**src/rtl/slice_add_sequencer_pkg.sv**
```systemverilog
// Shared definitions for the slice-serial adder: FSM state encoding and default widths.
package slice_add_sequencer_pkg;

  typedef enum logic [1:0] {
    StIdle = 2'd0,
    StRun  = 2'd1,
    StDone = 2'd2
  } state_e;

  localparam int unsigned DefaultN = 32;
  localparam int unsigned DefaultW = 4;

endpackage

```
**src/rtl/ripple_carry_adder_4_bit.sv**
```systemverilog
// Four-bit ripple-carry adder used as the shared slice adder of the sequencer.
module ripple_carry_adder_4_bit (
  input  logic [3:0] a_i,
  input  logic [3:0] b_i,
  input  logic       cin_i,
  output logic [3:0] sum_o,
  output logic       cout_o
);

  logic [4:0] c;

  always_comb begin
    c     = '0;
    sum_o = '0;
    c[0]  = cin_i;
    for (int i = 0; i < 4; i++) begin
      sum_o[i]  = a_i[i] ^ b_i[i] ^ c[i];
      c[i + 1]  = (a_i[i] & b_i[i]) | (c[i] & (a_i[i] ^ b_i[i]));
    end
    cout_o = c[4];
  end

endmodule

```
**src/rtl/slice_add_sequencer.sv**
```systemverilog
// Slice-serial N-bit adder: one W-bit slice per clock through a single shared 4-bit adder.
// Optional subtract support is enabled with the SLICE_SUB_EN macro.
module slice_add_sequencer
  import slice_add_sequencer_pkg::*;
#(
  parameter int unsigned N = DefaultN,
  parameter int unsigned W = DefaultW
) (
  input  logic         clk,
  input  logic         rst,
  input  logic         in_valid,
  output logic         in_ready,
  input  logic [N-1:0] in1,
  input  logic [N-1:0] in2,
`ifdef SLICE_SUB_EN
  input  logic         op_sub,
`endif
  output logic         out_valid,
  input  logic         out_ready,
  output logic [N-1:0] sum,
  output logic         cout,
  output logic         of,
  output logic         busy
);

  localparam int unsigned Slices = N / W;
  localparam int unsigned IdxW   = (Slices > 1) ? $clog2(Slices) : 1;
  localparam logic [IdxW-1:0] LastIdx = IdxW'(Slices - 1);

  if ((N % W) != 0) begin : gen_bad_n
    $error("slice_add_sequencer: N must be a multiple of W");
  end
  if (W != 4) begin : gen_bad_w
    $error("slice_add_sequencer: W must be 4 to match the shared slice adder");
  end

  state_e          state_q, state_d;
  logic [N-1:0]    op1_q, op1_d, op2_q, op2_d, sum_q, sum_d;
  logic [IdxW-1:0] idx_q, idx_d;
  logic            carry_q, carry_d, cout_q, cout_d, of_q, of_d;
  logic            sub_q;

`ifdef SLICE_SUB_EN
  logic sub_d;
`else
  assign sub_q = 1'b0;
`endif

  int unsigned base;
  logic [W-1:0] slice_a, slice_b, slice_sum;
  logic         slice_cout;

  // Operand-slice multiplexing; the effective in2 is inverted for subtract.
  always_comb begin
    base    = W * 32'(idx_q);
    slice_a = op1_q[base +: W];
    slice_b = op2_q[base +: W] ^ {W{sub_q}};
  end

  ripple_carry_adder_4_bit u_slice_adder (
    .a_i    (slice_a),
    .b_i    (slice_b),
    .cin_i  (carry_q),
    .sum_o  (slice_sum),
    .cout_o (slice_cout)
  );

  always_comb begin
    state_d = state_q;
    op1_d   = op1_q;
    op2_d   = op2_q;
    sum_d   = sum_q;
    idx_d   = idx_q;
    carry_d = carry_q;
    cout_d  = cout_q;
    of_d    = of_q;
`ifdef SLICE_SUB_EN
    sub_d   = sub_q;
`endif
    unique case (state_q)
      StIdle: begin
        if (in_valid) begin
          op1_d   = in1;
          op2_d   = in2;
          idx_d   = '0;
`ifdef SLICE_SUB_EN
          sub_d   = op_sub;
          carry_d = op_sub;
`else
          carry_d = 1'b0;
`endif
          state_d = StRun;
        end
      end
      StRun: begin
        sum_d[base +: W] = slice_sum;
        carry_d          = slice_cout;
        if (idx_q == LastIdx) begin
          cout_d  = slice_cout;
          of_d    = (slice_a[W-1] == slice_b[W-1]) && (slice_sum[W-1] != slice_a[W-1]);
          state_d = StDone;
        end else begin
          idx_d = idx_q + 1'b1;
        end
      end
      StDone: begin
        if (out_ready) begin
          state_d = StIdle;
        end
      end
      default: state_d = StIdle;
    endcase
  end

  always_ff @(posedge clk or posedge rst) begin
    if (rst) begin
      state_q <= StIdle;
      op1_q   <= '0;
      op2_q   <= '0;
      sum_q   <= '0;
      idx_q   <= '0;
      carry_q <= 1'b0;
      cout_q  <= 1'b0;
      of_q    <= 1'b0;
`ifdef SLICE_SUB_EN
      sub_q   <= 1'b0;
`endif
    end else begin
      state_q <= state_d;
      op1_q   <= op1_d;
      op2_q   <= op2_d;
      sum_q   <= sum_d;
      idx_q   <= idx_d;
      carry_q <= carry_d;
      cout_q  <= cout_d;
      of_q    <= of_d;
`ifdef SLICE_SUB_EN
      sub_q   <= sub_d;
`endif
    end
  end

  assign in_ready  = (state_q == StIdle);
  assign out_valid = (state_q == StDone);
  assign busy      = (state_q == StRun) || (state_q == StDone);
  assign sum       = sum_q;
  assign cout      = cout_q;
  assign of        = of_q;

endmodule

```
**config.mk**
```make
export PLATFORM = ihp-sg13g2
export DESIGN_NAME = slice_add_sequencer
export DESIGN_NICKNAME = d
export VERILOG_FILES = /design/src/rtl/slice_add_sequencer_pkg.sv /design/src/rtl/ripple_carry_adder_4_bit.sv /design/src/rtl/slice_add_sequencer.sv
export SDC_FILE = /design/constraint.sdc
export NUM_CORES = 1
export LEC_CHECK = 0
export BUFFER_PORTS_ARGS = -buffer_cell sg13g2_buf_2
export CELL_PAD_IN_SITES_DETAIL_PLACEMENT = 1
export CELL_PAD_IN_SITES_GLOBAL_PLACEMENT = 1
export CORE_MARGIN = 30
export CORE_UTILIZATION = 40
export CTS_CLUSTER_SIZE = 4
export DETAILED_ROUTE_END_ITERATION = 10
export GPL_TIMING_DRIVEN = 0
export PLACE_DENSITY_LB_ADDON = 0.08
export SKIP_LAST_GASP = 1
export SLEW_MARGIN = 20
export SYNTH_ARGS = -nofsm -noshare
export SYNTH_HDL_FRONTEND = slang
export SYNTH_SLANG_ARGS = --single-unit
export TNS_END_PERCENT = 20
```
**constraint.sdc**
```tcl
create_clock -name clk -period 2.6 [get_ports clk]
set_input_delay 0 -clock clk [delete_from_list [all_inputs] [get_ports clk]]
set_output_delay 0 -clock clk [all_outputs]
set_load 0.02 [all_outputs]
```
* Word level (Yosys, flattened, before mapping)
Index checks and enable logic that the tools add are counted.
** Word-level totals
- Word-level logic and storage cells :: 62
- Output and inout port bits :: 37
- Bits in registers :: 104
** Operators by class
- Reductions and logical operators :: 9
- Shift-type cells :: 4
- $add $sub $neg :: 2
- Bitwise logic cells :: 20
- Equal/unequal tests :: 9
- Muxes and demuxes :: 10
** Operators with widths (number)
- $shiftx A32 B6 Y4 :: 2
- $neg A5 Y34 :: 1
- $shift A4 B34 Y32 const A :: 1
- $shiftx A4 B34 Y32 :: 1
- $bwmux W32 :: 1
- $and A1 B1 Y1 :: 8
- $xor A1 B1 Y1 :: 8
- $mux W2 :: 3
- $mux W3 :: 2
- $ne A2 B2 Y1 const B :: 3
- $pmux W2 S3 :: 1
- $pmux W3 S2 :: 1
- $reduce_and A2 Y1 :: 3
- $reduce_and A3 Y1 :: 2
- $or A1 B1 Y1 :: 4
- $add A3 B1 Y3 const B :: 1
- $eq A3 B3 Y1 const B :: 1
- $eq A2 B1 Y1 const B :: 1
- $eq A2 B2 Y1 const B :: 1
- $logic_not A2 Y1 :: 1
- $ne A2 B1 Y1 const B :: 1
- $pmux W1 S2 :: 1
- $reduce_bool A2 Y1 :: 1
- $eq A1 B1 Y1 :: 1
- 4 further kinds :: 4

* Longest topological paths before layout
Gate-level depths: netlist (run 1).
- Depth after elaboration :: 11
- Mapped depth :: 11
- Depth with buffers taken out :: 7

* By module
From an unflattened synthesis (run 1), not the netlist that was laid out.
** Second synthesis, totals
- Cell total of the unflattened synthesis :: 304
- Area, all modules :: 8431.5 um^2
** By module, submodules not included
- slice_add_sequencer :: area an instance 8192.0 um^2, cells an instance 282, instances 1
- ripple_carry_adder_4_bit :: area an instance 239.5 um^2, cells an instance 22, instances 1

* Worst setup path before layout (run 1)
No wires, ideal clock.
- Path type :: register to register
- Start point :: reg idx_q[0]
- End point :: reg sum_q[10] (netlist: sum[10])
- Library setup time :: 0.137 ns
- Period minus slack after synthesis :: 1.544 ns
- Setup slack :: 1.056 ns
- Cell stages (with the launch flop) :: 11
- Arrival time :: 1.407 ns
- Path through :: dfrbpq_1 buf_16 buf_16 mux4_1 mux2_2 and2_1 a221oi_1 buf_4 o21ai_1 xnor2_1 a21oi_1
** On the way
- Longest elaborated chain between the ends :: 11
** RTL lines
- from (decl) :: line slice_add_sequencer.sv:39 : logic [IdxW-1:0] idx_q, idx_d;
- from (signal assigned) :: line slice_add_sequencer.sv:133 : idx_q <= idx_d;
- $shiftx A32 B6 Y4, on equally long branches :: line slice_add_sequencer.sv:56, slice_add_sequencer.sv:57
- $xor A1 B1 Y1 :: line ripple_carry_adder_4_bit.sv:17, ripple_carry_adder_4_bit.sv:18
- $and A1 B1 Y1 :: line ripple_carry_adder_4_bit.sv:18 : c[i + 1] = (a_i[i] & b_i[i]) | (c[i] & (a_i[i] ^ b_i[i]));
- $or A1 B1 Y1 :: line ripple_carry_adder_4_bit.sv:18
- $and A1 B1 Y1 :: line ripple_carry_adder_4_bit.sv:18
- $or A1 B1 Y1 :: line ripple_carry_adder_4_bit.sv:18
- $and A1 B1 Y1 :: line ripple_carry_adder_4_bit.sv:18
- $or A1 B1 Y1 :: line ripple_carry_adder_4_bit.sv:18
- $xor A1 B1 Y1 :: line ripple_carry_adder_4_bit.sv:17 : sum_o[i] = a_i[i] ^ b_i[i] ^ c[i];
- $shiftx A4 B34 Y32 :: line slice_add_sequencer.sv:96 : sum_d[base +: W] = slice_sum;
- $bwmux W32 (*) :: line slice_add_sequencer.sv:96
- to (signal assigned) :: line slice_add_sequencer.sv:132 : sum_q <= sum_d;
- to (decl) :: line slice_add_sequencer.sv:38 : logic [N-1:0] op1_q, op1_d, op2_q, op2_d, sum_q, sum_d;
Every way passes the cells marked *; elsewhere a longest branch is shown, timed or not.
A chain may end at the register's enable or synchronous reset.

* Worst setup path after layout (run 1)
- Start point :: reg idx_q[0]
- End point :: reg cout_q (netlist: cout)
** On the way
- Longest elaborated chain between the ends :: 10
** RTL lines
- $shiftx A32 B6 Y4, on equally long branches :: line slice_add_sequencer.sv:56, slice_add_sequencer.sv:57
- $xor A1 B1 Y1 :: line ripple_carry_adder_4_bit.sv:18
- $and A1 B1 Y1 :: line ripple_carry_adder_4_bit.sv:18
- $or A1 B1 Y1 :: line ripple_carry_adder_4_bit.sv:18
- $and A1 B1 Y1 :: line ripple_carry_adder_4_bit.sv:18
- $or A1 B1 Y1 :: line ripple_carry_adder_4_bit.sv:18
- $and A1 B1 Y1 :: line ripple_carry_adder_4_bit.sv:18
- $or A1 B1 Y1 :: line ripple_carry_adder_4_bit.sv:18
- $and A1 B1 Y1 :: line ripple_carry_adder_4_bit.sv:18
- $or A1 B1 Y1 :: line ripple_carry_adder_4_bit.sv:18
- to (signal assigned) :: line slice_add_sequencer.sv:135 : cout_q <= cout_d;
- to (decl) :: line slice_add_sequencer.sv:40 : logic carry_q, carry_d, cout_q, cout_d, of_q, of_d;
Parallel ways exist; a longest one is shown, timed or not.

==> impl_results.md, run 1 <==
* Antenna Cells at 0
* Endpoints failing hold at 0
* CP Max Fanout at 8
* Avg Synthesized Cell Area at 23.0 um2
* Worst Setup Path Type: register to register
* CTS H-Tree Depth at 4
* Post-Syn Nets at 460
* Port buffer count at 104
* Setup violators final at 0
* Detailed Route WL at 22.3 mm
* Cells after DPL at 533
* Yosys reg bits at 104
* IO Pins at 105
* Synthesized instance count at 392
* Setup repair after global routing missed its margin: no
* Hold Path Depth at 3
* Post-Syn Area at 0.00903 mm2
* Worst Reg2Reg Path Length in Cells at 14
* Fin nets at 685
* Slew headroom at 0.777
* Max-slew violations at 0
* Status: finished, violations left
* Endpoint class of the critical path: register
* Final ANT Viol Nets at 0
* Root buffer cell: buf_8
* Violated checks: max-fanout violations
* Pre-Repair DR Iteration Count at 4
* Metal2 wire length at 12.3 mm
* Vias in the first global route at 4274
* Worst-Skew Late Latency at 300 ps
* Critical path required time at 2770 ps
* Total GRT Usage at 0.0673
* Max_cap viols at 0
* Vias at 3835
* Worst Tran Pin Value at 559 ps
* Overall die height at 210 um
* Metal4 Wirelength at 406 um
* Ys Warns at 1
* Die ar. at 0.0442 mm2
* Starting DRT DRC Count at 132
* Final Non-Filler Cells at 623
* Tapcells at 0
* WL per Instance at 35.8 um
* Worst-case clock buffer depth at 2
* Yosys cell types at 34
* DP HPWL at 16.8 mm
* CP Launch Type: register
* Synth area leaders: dfrbpq_1 56%, mux2_1 15%, mux4_1 6.3%, nor2_1 2.2%, nand2_1 1.8%
* Vias per cell at 6.16
* Routability Congestion at 0.549
* Max-fanout violation count at 1
* Post-CTS Setup Inserts at 0
* Clock buffer count from CTS at 17
* FP Rows at 39
* Largest net degree at the start of global routing at 17
* Cell taking the most area after synthesis: dfrbpq_1
* F_max at 409 MHz
* Area Overhead vs Synth at 34.0%
* DR DRC count at 0
* Initial antenna violation count at 0
* Share of cells above drive strength 1 at 0.236
* Seq/Total Area, Yosys at 0.564
* Critical path arrival at 2620 ps
* Clk sink count at 104
* Worst hold-check path type: input pin to register
* Die X at 210 um
* CTS tree: built
* Fin crit period at 2450 ps
* Most common cell after layout, fill and taps aside: buf_2
* Commonest non-fill, non-tap cells in the layout: 110 x buf_2, 104 x dfrbpq_1, 77 x mux2_1
* Starting Density at 0.409
* Core Area at 0.0221 mm2
* Clk slew on worst S/H paths at 30 ps
* Top FF cell, synth: dfrbpq_1
* First-pass GRT wire length at 32.8 mm
* Tcrit/Tclk final at 0.941
* Skew final at 8.00 ps
* Grt ovf at 0
* Wire length on Metal3 at 9.60 mm
* Top cell type's share of synthesized area at 0.564
==> registers in the layout, summed over array words and instances, names as in the netlist <==
register / count
op1_q: 32
cout: 1
of: 1
sum: 32
op2_q: 32
state_q: 2
carry_q: 1
idx_q: 3
==> through the flow <==
stage	hold WS [ps]	setup WS (ps)	TNS, ps	utilization	cell area [um2]
floorplan	81.9	604	0	-	9030
global placement	147	-199	-16160	0.452	9970
detailed placement	161	-161	-945	0.464	10200
CTS	22.8	146	0	0.548	12100
global route	48.8	18.6	0	0.548	12100
finish	44.1	154	0	0.548	12100
==> path summary, 6_finish.rpt <==
check                                           from                endpoint  slack, ps
worst min register to register   sum[30]$_DFFE_PP0P_     sum[30]$_DFFE_PP0P_        280
worst max-delay path            idx_q[0]$_DFFE_PP0P_        cout$_DFFE_PP0P_        150
worst max register to register  idx_q[0]$_DFFE_PP0P_        cout$_DFFE_PP0P_        150
min in group asynchronous                        rst      sum[2]$_DFFE_PP0P_         60
max in group asynchronous                        rst   op1_q[21]$_DFFE_PP0P_       1730
worst min-delay path                        in_valid  state_q[0]$_DFFE_PP0P_         40
==> cell type report <==
| class | instances | area (um2) |
|---|---|---|
| buffer | 25 | 383 |
| sequential | 104 | 5090 |
| timing repair buffer | 206 | 2280 |
| multi-input combinational | 248 | 3470 |
| fill | 1318 | 9980 |
| clock buffer | 17 | 749 |
| inverter | 15 | 83.5 |
| clock inverter | 8 | 43.5 |
==> Yosys cell counts, types with 2 or more instances <==
master,number
nand3_1,15
xnor2_1,6
and2_1,2
xor2_1,2
mux2_2,3
dfrbpq_1,104
mux2_1,77
nor2_1,27
or3_1,3
nand2_1,22
buf_8,4
buf_2,4
nand2b_1,5
buf_16,3
a21oi_1,15
a221oi_1,2
a22oi_1,9
nor2b_1,3
o21ai_1,15
nor4_1,2
nor3_1,9
or4_1,5
nand2_2,2
nor2_2,3
mux4_1,15
inv_1,14
or2_1,2
buf_4,2
buf_1,12
==> cells by family after synthesis <==
family                 count (synthesis)  share of synthesized area
AO/OA/AOI/OAI                         42                     0.0456
XOR/XNOR                               8                     0.0129
buffers and inverters                 40                     0.0516
flip-flops                           104                      0.564
multiplexers                          95                      0.225
AND/OR/NAND/NOR                      103                      0.101
==> repair_timing <==
| item | 4_1_cts | 5_1_grt |
|---|---|---|
| hold endpoints to repair | 65 | 0 |
| setup endpoints to repair | 9 | 0 |
| resized for setup | 2 | 0 |
| hold buffers | 65 | 0 |
==> per-layer routing <==
metal | global-route usage | vias up | share of wire
Metal5 | 0 | - | 0
Metal4 | 0 | 0 | 0.018
Metal3 | 0.106 | 49 | 0.43
Metal2 | 0.169 | 1819 | 0.55
Metal1 | - | 1967 | -
==> critical path: stages, from the launching register on <==
cell      delay (ps)
dfrbpq_1         210
buf_16            90
buf_16            70
buf_2            190
buf_16           130
buf_2            190
mux4_1           350
o21ai_1          130
a22oi_1          110
buf_2            120
buf_1            150
buf_2            130
buf_1            170
nor4_1           200
nor3_1            80
Power of run 1 is not shown: default switching activity piles up to over one toggle a cycle in this logic, so the estimate is an artifact.
==> run 2: changes to the inputs <==
==> constraint.sdc (replaced) <==
create_clock -name clk -period 2.89 [get_ports clk]
set_input_delay 0 -clock clk [delete_from_list [all_inputs] [get_ports clk]]
set_output_delay 0 -clock clk [all_outputs]
set_load 0.02 [all_outputs]
==> run 2 against run 1 <==
  * Worst setup slack gained 160 ps
  * Global-route usage unchanged
  * Die area stayed put
  * The run still ends with max-fanout violations unresolved
  * Register-to-register slack gained 160 ps
==> impl_results.md, run 2 (synthesized netlist as in run 1, its figures left out) <==
* Vias at 3829
* Starting DRT DRC Count at 132
* Status: finished, violations left
* Largest net degree at the start of global routing at 17
* Last element of the critical path: cout$_DFFE_PP0P_
* Total GRT Usage at 0.0673
* Share of cells above drive strength 1 at 0.234
* CTS H-Tree Depth at 4
* Port buffer count at 104
* Skew final at 8.21 ps
* F_max at 388 MHz
* Slew headroom at 0.778
* Post-CTS Setup Inserts at 0
* Die X at 210 um
* Worst Reg2Reg Path Length in Cells at 14
* Area Overhead vs Synth at 34.0%
* CTS tree: built
* Clock buffer count from CTS at 17
* Tapcells at 0
* Cell family with most CP delay: buffers and inverters
* DR DRC count at 0
* Core Area at 0.0221 mm2
* Worst hold-check path type: input pin to register
* Antenna Cells at 0
* Critical path required time at 3060 ps
* Total Neg Setup Slack at 0 ps
* Max-fanout violation count at 1
* Most common cell after layout, fill and taps aside: buf_2
* CP Launch Type: register
* Grt ovf at 0
* Setup repair after global routing missed its margin: no
* Detailed Route WL at 22.3 mm
* Setup violators final at 0
* Clk slew on worst S/H paths at 30 ps
* Setup crit start: idx_q[0]$_DFFE_PP0P_
* Fin crit period at 2580 ps
* Die ar. at 0.0442 mm2
* Violated checks: max-fanout violations
* Root buffer cell: buf_8
* Endpoints failing hold at 0
* Cells after DPL at 533
* Routability Congestion at 0.549
* Worst path depth at 14
* Initial antenna violation count at 0
* Commonest non-fill, non-tap cells in the layout: 109 x buf_2, 104 x dfrbpq_1, 77 x mux2_1
* Worst-case clock buffer depth at 2
* Worst Setup Path Type: register to register
* Final ANT Viol Nets at 0
* CP Max Fanout at 8
* Fin nets at 685
* Final Non-Filler Cells at 623
* Worst Tran Pin Value at 557 ps
* Starting Density at 0.409
* WL per Instance at 35.8 um
* Max incr delay on CP at 390 ps
* Tcrit/Tclk final at 0.893
* IO Pins at 105
* Buf/Inv on CP at 9
* Endpoint class of the critical path: register
* First-pass GRT wire length at 32.8 mm
* FP Rows at 39
* Max-slew violations at 0
* DP HPWL at 16.8 mm
* Vias in the first global route at 4274
* Post-layout util at 0.548
* Worst-Skew Late Latency at 300 ps
* Worst path slowest cell: mux4_1
* Clk sink count at 104
* Pre-Repair DR Iteration Count at 4
* CP cell instances: buf_16 > buf_16 > buf_2 > buf_16 > buf_1 > mux4_1 > o21ai_1 > a22oi_1 > buf_2 > buf_1 > buf_2 > buf_1 > nor4_1 > nor3_1
* Vias per cell at 6.15
* R2r setup slk at 310 ps
* Overall die height at 210 um
* Max_cap viols at 0
* Critical path arrival at 2750 ps
* Worst r2r src: idx_q[0]$_DFFE_PP0P_
* FF-to-FF End: cout$_DFFE_PP0P_
-- run 2: per-layer routing --
metal	track usage	vias up	part of all wire	wire length [um]
Metal2	0.169	1817	0.56	12400
Metal5	0	-	0	0
Metal3	0.106	46	0.43	9600
Metal4	0	0	0.015	330
Metal1	-	1966	-	-
-- run 2: final cells by class --
class / instances / area (um2)
clock inverters: 8 / 43.5
plain buffers: 25 / 383
multi-input cells: 248 / 3470
repair buffers: 206 / 2280
clock buffers: 17 / 749
inverters: 15 / 83.5
flip-flops and latches: 104 / 5090
fillers: 1318 / 9980
-- run 2: what timing repair did --
item / CTS / global route
hold buffers: 65 / 0
setup endpoints to repair: 0 / 1
hold endpoints to repair: 65 / 0
resized for setup: 0 / 1
-- run 2: worst min-delay path, stage by stage --
cell and delay, ps:
buf_2 60, o21ai_1 160, a21oi_1 80
-- run 2: worst min path at each step --
| stage | from | endpoint | slack (ps) | cells past startpoint |
|---|---|---|---|---|
| after CTS | in_valid | state_q[0]$_DFFE_PP0P_ | 20 | 3 |
| after global routing | in_valid | state_q[0]$_DFFE_PP0P_ | 50 | 3 |
| after detailed placement | out_ready | state_q[1]$_DFFE_PP0P_ | 160 | 2 |
| final | in_valid | state_q[0]$_DFFE_PP0P_ | 50 | 3 |
| after floorplan | out_ready | state_q[1]$_DFFE_PP0P_ | 80 | 1 |
| after global placement | out_ready | state_q[1]$_DFFE_PP0P_ | 150 | 2 |
-- run 2: stage by stage --
step                setup slack, ps  hold slack [ps]  instance area (um2)
finish                          309             45.9                12100
global route                    139             48.8                12100
CTS                             107             22.8                12100
detailed placement              129              161                10200
global placement               91.3              147                 9970
floorplan                       894             81.9                 9030
Power of run 2 is left out for the same reason.
==> run 3: changes to the inputs <==
--- a/config.mk
+++ b/config.mk
@@ -5,6 +5,7 @@
 export SDC_FILE = /design/constraint.sdc
 export NUM_CORES = 1
 export LEC_CHECK = 0
+export ABC_AREA = 1
 export BUFFER_PORTS_ARGS = -buffer_cell sg13g2_buf_2
 export CELL_PAD_IN_SITES_DETAIL_PLACEMENT = 1
 export CELL_PAD_IN_SITES_GLOBAL_PLACEMENT = 1
==> run 3 against run 2 <==
  * Clock skew is 2.5 ps lower
  * Highest routed layer unchanged
  * The run still ends with max-fanout violations unresolved
  * Final cell count rose by 4.3%
  * Clock-buffer cell count did not move
  * Critical path type unchanged
  * First-iteration DRC count down 7.6%
  * Critical endpoint is now sum[14]$_DFFE_PP0P_
==> impl_results.md, run 3 <==
* Status: finished, violations left
* Violated checks: max-fanout violations
* Clk pwr share at 0.184
* Cell taking the most area after synthesis: dfrbpq_1
* Commonest non-fill, non-tap cells in the layout: 104 x dfrbpq_1, 104 x buf_2, 66 x dlygate4sd3_1
* Worst Setup Path Type: register to register
* Die X at 205 um
* Fin crit period at 2510 ps
* Tapcells at 0
* VDD IR max at 8.69 mV
* Clk slew on worst S/H paths at 30 ps
* Antenna Cells at 0
* Final Non-Filler Cells at 650
* Post-CTS Setup Inserts at 0
* Max-slew violations at 0
* Gate power share at 0.355
* Worst-case clock buffer depth at 2
* F_max at 398 MHz
* Leak at 619 nW
* Overall die height at 205 um
* Routability Congestion at 0.540
* Sw Ratio at 0.310
* Grt ovf at 0
* Post-Syn Area at 0.00839 mm2
* DP HPWL at 16.4 mm
* R2r setup slk at 380 ps
* Port buffer count at 104
* Endpoints failing hold at 0
* WL per Instance at 32.4 um
* Seq pwr share at 0.461
* CP Launch Type: register
* Int Pwr at 4.74 mW
* Cells after DPL at 559
* Pwr dens at 601 mW/mm2
* Largest net degree at the start of global routing at 17
* Starting Density at 0.404
* Top FF cell, synth: dfrbpq_1
* Max_cap viols at 0
* Core Area at 0.0208 mm2
* Setup repair after global routing missed its margin: no
* Sequential Area at 0.00509 mm2
* Critical path required time at 3040 ps
* Top cell type's share of synthesized area at 0.607
* Yosys cell types at 25
* Worst hold-check path type: input pin to register
* Area Overhead vs Synth at 36.6%
* CTS H-Tree Depth at 4
* Initial antenna violation count at 0
* Setup violators final at 0
* Critical path arrival at 2670 ps
* Starting DRT DRC Count at 122
* Tcrit/Tclk final at 0.870
* Yosys reg bits at 104
* Pre-Repair DR Iteration Count at 4
* Total GRT Usage at 0.0689
* Hold Path Depth at 3
* Seq/Total Area, Yosys at 0.607
* Vias at 3695
* First-pass GRT wire length at 31.7 mm
* Clk sink count at 104
* Max-fanout violation count at 1
* Vias in the first global route at 4215
* Hold Startpoint: out_ready
* CP Max Fanout at 8
* Worst Reg2Reg Path Length in Cells at 14
* Multi-input logic area at 0.00297 mm2
* Total Neg Setup Slack at 0 ps
* Die ar. at 0.0419 mm2
* Top-count cell post-synth: dfrbpq_1
* Fin nets at 712
* Ys Warns at 1
* Post-Syn Nets at 488
* Psw at 2.14 mW
* Vias per cell at 5.68
* WHS Endpoint: state_q[1]$_DFFE_PP0P_
* Clock buffer count from CTS at 17
* Skew final at 5.74 ps
* FF-to-FF End: sum[14]$_DFFE_PP0P_
* Top cells by count, synth: 104 x dfrbpq_1, 57 x mux2_1, 52 x nor2_1
* Worst-Skew Late Latency at 300 ps
* Layout fillers at 1291
* Endpoint class of the critical path: register
* Avg Synthesized Cell Area at 20.0 um2
* Detailed Route WL at 21.1 mm
* FP Rows at 38
* Worst Tran Pin Value at 437 ps
* CTS tree: built
* IO Pins at 105
* Root buffer cell: buf_8
* DR DRC count at 0
* Synthesized instance count at 420
* Synth area leaders: dfrbpq_1 61%, mux2_1 12%, a21oi_1 5.2%, nor2_1 4.5%, nand2_1 4.2%
* Slew headroom at 0.826
* Final ANT Viol Nets at 0
* Worst r2r src: idx_q[0]$_DFFE_PP0P_
* Share of cells above drive strength 1 at 0.217
[run 3: changes by cell type in the layout (fill, tap and decap cells not counted), moves of 6 or more]
cell,before,now
nand2_1,22,49
nor2b_1,3,10
inv_1,22,28
mux2_1,77,57
a21oi_1,15,48
mux4_1,15,0
nor2_1,27,52
[run 3: worst max-delay path, cell delays in order, from the launching register on]
cell and delay (ps):
dfrbpq_1 210, buf_16 90, buf_1 180, nand2_2 120
buf_1 210, inv_4 50, buf_1 210, nand2_1 110
nand3_1 60, nor2b_1 40, nor2_1 130, xnor2_1 140
o21ai_1 230, xnor2_1 430, a21oi_1 160
[run 3: what timing repair did]
| action | CTS | global route |
|---|---|---|
| gates resized for setup | 0 | 0 |
| hold buffers | 66 | 0 |
| endpoints found under the hold margin | 66 | 0 |
[run 3: power by group through the flow]
stage          logic, mW  clock network, mW  registers (mW)
2_1_floorplan       1.46                  0            3.26
3_3_place_gp        2.31                  0            3.20
3_5_place_dp        2.41                  0            3.20
4_1_cts             2.49               1.28            3.19
5_1_grt             2.72               1.34            3.24
6_report            2.44               1.26            3.17
[run 3: worst max path at each step]
| stage | slack, ps | endpoint | start | cells past startpoint |
|---|---|---|---|---|
| floorplan | 890 | carry_q$_DFFE_PP0P_ | rst | 1 |
| global placement | 150 | op2_q[8]$_DFFE_PP0P_ | rst | 2 |
| detailed placement | 350 | sum[14]$_DFFE_PP0P_ | idx_q[0]$_DFFE_PP0P_ | 14 |
| CTS | 300 | sum[14]$_DFFE_PP0P_ | idx_q[0]$_DFFE_PP0P_ | 14 |
| global route | 100 | sum[14]$_DFFE_PP0P_ | idx_q[0]$_DFFE_PP0P_ | 14 |
| finish | 380 | sum[14]$_DFFE_PP0P_ | idx_q[0]$_DFFE_PP0P_ | 14 |
[run 3: area by class of cell]
type                            count  area share
Buffer                             14      0.0165
Clock inverter                      8     0.00380
Sequential cell                   104       0.445
Timing Repair Buffer              205       0.199
Clock buffer                       17      0.0654
Inverter                           23      0.0117
Multi-Input combinational cell    279       0.259
[run 3: logic make-up after synthesis]
logic type / Yosys count / share of synthesized area
AND/OR/NAND/NOR: 142 / 0.134
flip-flops: 104 / 0.607
AO/OA/AOI/OAI: 75 / 0.0878
multiplexers: 57 / 0.123
buffers and inverters: 37 / 0.0385
XOR/XNOR: 5 / 0.00865
[run 3: metrics by stage]
step                area, um2  hold WS (ps)  setup WS, ps   util  total power, mW
floorplan                8390          81.8           894      -             4.71
global placement         9330           164           148  0.450             5.51
detailed placement       9590           163           347  0.462             5.61
CTS                     11500           207           297  0.552             6.96
global route            11500           205          99.0  0.552             7.29
finish                  11500           224           377  0.552             6.88
[run 3: routing by layer]
metal,wire length (um),GRT usage,vias up,part of all wire
Metal1,-,-,1971,-
Metal2,11500,0.171,1714,0.55
Metal3,9490,0.111,10,0.45
Metal4,34,0,0,0.0016
Metal5,0,0,-,0
No activity file was read; power rests on OpenSTA's default activity.
